===== src/rtl/squash_pkg.sv =====
// rtl/squash_pkg.sv - shared types for the squash redirect buffer
package squash_pkg;

    localparam int c_seq_num_bits = 5;
    localparam int c_target_bits  = 32;

    typedef enum logic {
        IDLE = 1'b0,
        PEND = 1'b1
    } squash_state_e;

    typedef struct packed {
        logic [c_seq_num_bits-1:0] seq_num;
        logic [c_target_bits-1:0]  target;
    } pend_entry_t;

endpackage


===== src/rtl/squash_redirect_buffer_if.sv =====
// rtl/squash_redirect_buffer_if.sv - squash in, commit in, redirect out bundle
interface squash_redirect_buffer_if #(
    parameter int p_seq_num_bits = 5
);
    logic [p_seq_num_bits-1:0] sq_seq_num;
    logic [31:0]               sq_target;
    logic                      sq_val;
    logic [p_seq_num_bits-1:0] commit_seq_num;
    logic                      commit_val;
    logic [p_seq_num_bits-1:0] redirect_seq_num;
    logic [31:0]               redirect_target;
    logic                      redirect_val;
    logic                      redirect_rdy;

    modport master (
        input  sq_seq_num, sq_target, sq_val,
        input  commit_seq_num, commit_val,
        input  redirect_rdy,
        output redirect_seq_num, redirect_target, redirect_val
    );

    modport slave (
        output sq_seq_num, sq_target, sq_val,
        output commit_seq_num, commit_val,
        output redirect_rdy,
        input  redirect_seq_num, redirect_target, redirect_val
    );
endinterface


===== src/rtl/squash_age_cmp.sv =====
// rtl/squash_age_cmp.sv - program-order age compare relative to the commit head
module squash_age_cmp #(
    parameter int p_seq_num_bits = 5
) (
    input  logic [p_seq_num_bits-1:0] a,
    input  logic [p_seq_num_bits-1:0] b,
    input  logic [p_seq_num_bits-1:0] head,
    output logic                      a_is_older
);
    logic [p_seq_num_bits-1:0] a_dist;
    logic [p_seq_num_bits-1:0] b_dist;

    // Distances wrap naturally in the seq width; ties are not older.
    assign a_dist     = a - head;
    assign b_dist     = b - head;
    assign a_is_older = (a_dist < b_dist);
endmodule


===== src/rtl/squash_redirect_buffer.sv =====
// rtl/squash_redirect_buffer.sv - keeps the oldest squash and presents it as a fetch redirect; SQUASH_REDIRECT_BUFFER_BYPASS_EN adds a 0-latency IDLE path
module squash_redirect_buffer
    import squash_pkg::*;
#(
    parameter int p_seq_num_bits = c_seq_num_bits
) (
    input logic                       clk,
    input logic                       rst,
    squash_redirect_buffer_if.master  bus
);
    localparam logic [p_seq_num_bits-1:0] c_one = 1;

    squash_state_e             state;
    pend_entry_t               pend_q;
    logic                      pend_committed;
    logic [p_seq_num_bits-1:0] head;

    logic incoming_older;
    logic take_older;
    logic fire;
    logic bypass_fire;
    logic commit_hits_pend;

    squash_age_cmp #(
        .p_seq_num_bits(p_seq_num_bits)
    ) u_age_cmp (
        .a          (bus.sq_seq_num),
        .b          (pend_q.seq_num),
        .head       (head),
        .a_is_older (incoming_older)
    );

    // Once the pending entry has committed it is older than anything still in flight.
    assign take_older       = bus.sq_val && incoming_older && !pend_committed;
    assign fire             = (state == PEND) && bus.redirect_rdy;
    assign commit_hits_pend = bus.commit_val && (bus.commit_seq_num == pend_q.seq_num);

`ifdef SQUASH_REDIRECT_BUFFER_BYPASS_EN
    assign bypass_fire = (state == IDLE) && bus.sq_val && bus.redirect_rdy;

    assign bus.redirect_val     = (state == PEND) || bypass_fire;
    assign bus.redirect_seq_num = bypass_fire ? bus.sq_seq_num : pend_q.seq_num;
    assign bus.redirect_target  = bypass_fire ? bus.sq_target  : pend_q.target;
`else
    assign bypass_fire = 1'b0;

    assign bus.redirect_val     = (state == PEND);
    assign bus.redirect_seq_num = pend_q.seq_num;
    assign bus.redirect_target  = pend_q.target;
`endif

    always_ff @(posedge clk or negedge rst) begin
        if (!rst) begin
            state          <= IDLE;
            pend_q         <= '0;
            pend_committed <= 1'b0;
            head           <= '0;
        end else begin
            if (bus.commit_val) begin
                head <= bus.commit_seq_num + c_one;
            end
            unique case (state)
                IDLE: begin
                    if (bus.sq_val && !bypass_fire) begin
                        pend_q.seq_num <= bus.sq_seq_num;
                        pend_q.target  <= bus.sq_target;
                        pend_committed <= 1'b0;
                        state          <= PEND;
                    end
                end
                PEND: begin
                    // An older squash wins whether or not the current entry fires.
                    if (take_older) begin
                        pend_q.seq_num <= bus.sq_seq_num;
                        pend_q.target  <= bus.sq_target;
                        pend_committed <= 1'b0;
                    end else if (fire) begin
                        pend_committed <= 1'b0;
                        state          <= IDLE;
                    end else if (commit_hits_pend) begin
                        pend_committed <= 1'b1;
                    end
                end
                default: begin
                    state <= IDLE;
                end
            endcase
        end
    end
endmodule


===== src/flat_wrapper.sv =====
// flat-port wrapper written by rule: the top's interface ports become plain ports
module squash_redirect_buffer_flat import squash_pkg::*;
#(
    parameter int p_seq_num_bits = c_seq_num_bits
)
  (clk, rst, bus_sq_seq_num, bus_sq_target, bus_sq_val, bus_commit_seq_num, bus_commit_val, bus_redirect_rdy, bus_redirect_seq_num, bus_redirect_target, bus_redirect_val);
  squash_redirect_buffer_if #(.p_seq_num_bits(p_seq_num_bits)) bus_i ();
  input logic clk;
  input logic rst;
  input wire logic [$bits(bus_i.sq_seq_num)-1:0] bus_sq_seq_num;
  input wire logic [$bits(bus_i.sq_target)-1:0] bus_sq_target;
  input wire logic [$bits(bus_i.sq_val)-1:0] bus_sq_val;
  input wire logic [$bits(bus_i.commit_seq_num)-1:0] bus_commit_seq_num;
  input wire logic [$bits(bus_i.commit_val)-1:0] bus_commit_val;
  input wire logic [$bits(bus_i.redirect_rdy)-1:0] bus_redirect_rdy;
  output wire logic [$bits(bus_i.redirect_seq_num)-1:0] bus_redirect_seq_num;
  output wire logic [$bits(bus_i.redirect_target)-1:0] bus_redirect_target;
  output wire logic [$bits(bus_i.redirect_val)-1:0] bus_redirect_val;
  assign bus_i.sq_seq_num = bus_sq_seq_num;
  assign bus_i.sq_target = bus_sq_target;
  assign bus_i.sq_val = bus_sq_val;
  assign bus_i.commit_seq_num = bus_commit_seq_num;
  assign bus_i.commit_val = bus_commit_val;
  assign bus_i.redirect_rdy = bus_redirect_rdy;
  assign bus_redirect_seq_num = bus_i.redirect_seq_num;
  assign bus_redirect_target = bus_i.redirect_target;
  assign bus_redirect_val = bus_i.redirect_val;
  squash_redirect_buffer #(.p_seq_num_bits(p_seq_num_bits)) u_core (.clk(clk), .rst(rst), .bus(bus_i));
endmodule

===== config.mk =====
export PLATFORM = ihp-sg13g2
export DESIGN_NAME = squash_redirect_buffer_flat
export DESIGN_NICKNAME = d
export VERILOG_FILES = /design/src/rtl/squash_pkg.sv /design/src/rtl/squash_redirect_buffer_if.sv /design/src/rtl/squash_age_cmp.sv /design/src/rtl/squash_redirect_buffer.sv /design/src/flat_wrapper.sv
export SDC_FILE = /design/constraint.sdc
export NUM_CORES = 1
export LEC_CHECK = 0
export BUFFER_PORTS_ARGS = -buffer_cell sg13g2_buf_2
export CAP_MARGIN = 20
export CORE_MARGIN = 18
export CORE_UTILIZATION = 42
export CTS_CLUSTER_DIAMETER = 50
export DETAILED_ROUTE_END_ITERATION = 7
export HOLD_SLACK_MARGIN = 0.05
export PLACE_DENSITY = 0.69
export SLEW_MARGIN = 0
export SYNTH_ARGS = -nofsm -noshare
export SYNTH_HDL_FRONTEND = slang
export SYNTH_HIERARCHICAL = 1
export SYNTH_SLANG_ARGS = --single-unit

===== constraint.sdc =====
create_clock -name clk -period 2.6 [get_ports clk]
set_input_delay 0.52 -clock clk [delete_from_list [all_inputs] [get_ports clk]]
set_output_delay 0.52 -clock clk [all_outputs]
set_load 0.05 [all_outputs]

# Yosys cells after proc, flatten, opt, wreduce, memory -nomap -nowiden
# Cells that the tools add are included.
# totals
elab_cells,33
inputBits,47
output_inout_bits,38
ff_bits,44
# classes
n_eq_ne,4
n_addsub,3
bitwise,1
n_mux,12
magnitude_cmp,1
reduce_logical,7
# ops
operator,n
$mux W37,2
$pmux W37 S2,1
$sub A5 B5 Y5,2
$mux W1,7
$add A5 B1 Y5 const B,1
$eq A5 B5 Y1,1
$lt A5 B5 Y1,1
$logic_and A1 B1 Y1,4
$ne A2 B2 Y1 const B,2
$ne A4 B4 Y1 const B,1
$pmux W1 S2,2
$reduce_and A2 Y1,2
$logic_not A1 Y1,1
$not A1 Y1,1

# Longest topological paths before layout
# logic_depth
word_depth,6
ltp_mapped,13
ltp_nobuf,11

# By module
# Netlist, hierarchy kept.
# modules_own_cells
mod,instances,seq_area_each_um2,cells_per_inst,area_each_um2
squash_redirect_buffer,1,2155.5,119,3256.8
squash_age_cmp,1,0.0,61,674.9

# Worst setup path after synthesis
# OpenSTA, ideal clock, no wires.
# synth_path
path_type,in2reg
start,input port bus_sq_seq_num[0]
end,"register u_core.pend_q, in the netlist u_core/bus.redirect_seq_num[1]"
setup_time_ps,124
n_path_buf,2
arrival_time_ps,1901
path_stages,13
path_slack_ps,575
t_required_ps,2476
path_cell_list,nand2b_2 > a21oi_1 > a221oi_1 > nand2b_1 > a22oi_1 > nor4_1 > nor4_1 > a21oi_1 > nand2_1 > a21oi_2 > buf_8 > buf_8 > mux2_1
# synth_via
elab_chain_cells,6
# synth_rtl
item,line_no,text
start: declaration,flat_wrapper.sv:10,input wire logic [$bits(bus_i.sq_seq_num)-1:0] bus_sq_seq_num;
$sub A5 B5 Y5,squash_age_cmp.sv:14,assign a_dist = a - head;
$lt A5 B5 Y1,squash_age_cmp.sv:16,assign a_is_older = (a_dist < b_dist);
net u_core.incoming_older,squash_redirect_buffer.sv:18,logic incoming_older;
$logic_and A1 B1 Y1 (2 in a row),squash_redirect_buffer.sv:34,assign take_older = bus.sq_val && incoming_older && !pend_committed;
$ne A2 B2 Y1 (no source line),n/a,
$reduce_and A2 Y1 (no source line),n/a,
end: declaration,squash_redirect_buffer.sv:14,pend_entry_t pend_q;
# The timed path passes the listed nets, and every way through them passes these cells.
# A chain may end at the register's enable or synchronous reset.

# Worst setup path after layout
# layout_path
start,input port bus_sq_seq_num[1]
end,"register u_core.pend_q, in the netlist u_core/bus.redirect_target[22]"
# Same word-level chain as after synthesis.

==> flow_summary.toml <==
[outcome]
status = "finished, final reports clean"

[floorplanning]
core_area_um2 = 9120
nWellTaps = 0
die_x_um = 133
fp.dieArea_um2 = 17600
die_y_um = 133
rows = 25
ios = 85
initial_core_util_pct = 43.1

[critical_path]
r2r_end = "u_core/bus.redirect_target[22]$_DFFE_PN0P_"
reg2reg_depth = 13
ff2ff_setup_slack_ns = 0.54
r2r_start = "u_core/bus.redirect_seq_num[1]$_DFFE_PN0P_"
required_ns = 2.71
worstSetupPathType = "in2reg"
worstPathMaxFanout = 8
critPathLaunchType = "input pin"
cp-end-kind = "flip-flop"
arrival_ns = 2.35

[clock_network]
numCtsBuffers = 9
postCtsSetupRepairBufs = 0
htreeDepth = 3
cts_hold_buf = 0
clockRootBuffer = "buf_4"
cts_tree = "done"
clock_sinks = 44
clockBufferDepth = 2
post_cts_resized = 0
clkSlewWorstSetupHoldPaths_ns = 0.04
clk-insertion-delay-late_ns = 0.22

[worst_hold_path]
hold_depth = 2
whs_endpoint = "u_core/pend_committed$_DFFE_PN0P_"
hp-class = "reg2reg"
min_from = "u_core/pend_committed$_DFFE_PN0P_"

[drt]
totalWireLength_um = 7320
vias = 1541
drcViolationCount = 0
wl_per_cell_um = 25.6
drt_iter0_drc = 62
antenna_left = 0
drt_pass1_iterations = 4
vias_per_cell = 5.39

[global_route]
grt_max_degree = 9
grt_pass1_vias = 1650
grt_usage_pct = 5.76
gr-total-overflow = 0
grt_first_pass_wirelength_um = 11000
antenna_found_initial = 0

[run]
max_cap_violations = 0

[timing]
drv_slew = 0
drv_fanout = 0
max_freq_mhz = 446
rsz0062_at_grt = "false"
relSlewSlack_pct = 89.9
setup_viol = 0
timing.final.crit_period_ns = 2.24
setup_tns_ns = 0
skew_ns = 0.00395
min_period_over_period_pct = 86.3
finalHoldViolCount = 0
hold-worst-slack_ns = 0.295
worst_pin_slew_ns = 0.254

[logic_synthesis]
synth_top_cell_by_area = "dfrbpq_1"
synth_top_area_share_pct = 54.8
seq_area_frac_synth_pct = 54.8
syn_area_um2 = 3930
yosys.cell_types.count = 31
syn_nets = 227
synth_cells = 180
ys_warn_count = 5
ys_ff_latch = 44
synth_area_leaders = "dfrbpq_1, mux2_1, xor2_1, nand2b_1, a21oi_1"
syn_area_per_cell_um2 = 21.8

[finish]
areaGrowthSynthToFinish_pct = 23.4
diodes = 0
instances_no_fill = 286
nNetsFinal = 331
layout_commonest_cell = "buf_2"
most-common-layout-cells = "buf_2, dfrbpq_1, mux2_1"
final_area_um2 = 4850
drive_above_1_share_pct = 36.0

[power]
powerDensity_nw_per_um2 = 651
p_leak_nw = 292
ir_worst_vdd_mv = 3.19
total_power_mw = 3.16

[place]
portBuffers = 84
place_congestion = 0.518
placed_area_um2 = 4700
dpl.cell_count = 273
dpl.hpwl_um = 6000
## cells in the mapped netlist
master,count
nor3_1,2
nor4_1,3
nor2b_2,1
a221oi_1,3
a22oi_1,2
a21oi_1,9
a21o_1,1
dfrbpq_1,44
or2_1,1
buf_8,2
and4_1,1
inv_2,1
or2_2,1
mux2_1,38
a21oi_2,3
buf_4,2
nand3_1,5
nor2_1,11
o21ai_1,2
inv_1,3
nand4_1,1
and3_1,2
nand2_1,6
nand2b_2,2
nor2b_1,5
buf_16,1
nand2b_1,10
nand3b_1,1
buf_1,1
xnor2_1,5
xor2_1,11
## flip-flops by register name, summed over array words and instances (netlist names)
register and count:
u_core/bus.redirect_seq_num 5, u_core/bus.redirect_target 32, u_core/bus.redirect_val 1, u_core/head 5, u_core/pend_committed 1
## power by group
group          internal (mW)  switching (mW)  total (mW)
clock network          0.132           0.147       0.279
registers               1.34           0.129        1.46
logic                  0.596           0.818        1.41
## through the flow
step | util, % | worst slack, ns
2_1_floorplan | - | 0.575
3_3_place_gp | 51.5 | 0.205
3_5_place_dp | 51.5 | 0.121
4_1_cts | 53.2 | 0.359
5_1_grt | 53.2 | 0.170
6_report | 53.2 | 0.357
## cell families after synthesis
kind of cell	share of synthesized area, %
flops	54.8
buf+inv	3.88
simple gates	12.2
mux	17.5
xor+xnor	5.91
compound gates	5.63
## area by class of cell
cell class	instances	area [um^2]
fill	527	4270
multi-input combinational	126	1620
clock inverter	4	21.8
timing repair buffer	99	894
sequential	44	2160
clock buffer	9	131
inverter	4	23.6
## per-layer routing
metal / global-route usage (%) / vias up / wire (um)
Metal2: 15.5 / 665 / 4270
Metal4: 0 / 0 / 2
Metal3: 8.46 / 2 / 3050
Metal5: 0 / - / 0
Metal1: - / 874 / -
## worst max path at each step
stage	from	end	slack, ns	depth (start not counted)
after floorplan	bus_sq_seq_num[0]	u_core/bus.redirect_seq_num[1]$_DFFE_PN0P_	0.58	13
after global placement	bus_sq_seq_num[1]	u_core/bus.redirect_target[21]$_DFFE_PN0P_	0.21	14
after detailed placement	bus_sq_seq_num[1]	u_core/bus.redirect_target[26]$_DFFE_PN0P_	0.12	14
after CTS	bus_sq_seq_num[1]	u_core/bus.redirect_target[26]$_DFFE_PN0P_	0.36	14
after global routing	bus_sq_seq_num[1]	u_core/bus.redirect_target[20]$_DFFE_PN0P_	0.17	14
final	bus_sq_seq_num[1]	u_core/bus.redirect_target[22]$_DFFE_PN0P_	0.36	14
## critical path, stage by stage
cell and delay [ns]:
buf_2 0.06, buf_1 0.15, o21ai_1 0.12, a221oi_1 0.26
nand2b_1 0.13, a22oi_1 0.09, nor4_1 0.18, nor4_1 0.08
a21oi_1 0.08, nand2_1 0.07, a21oi_2 0.15, buf_8 0.13
buf_1 0.14, mux2_1 0.18
Power figures use the tool's default switching activity.
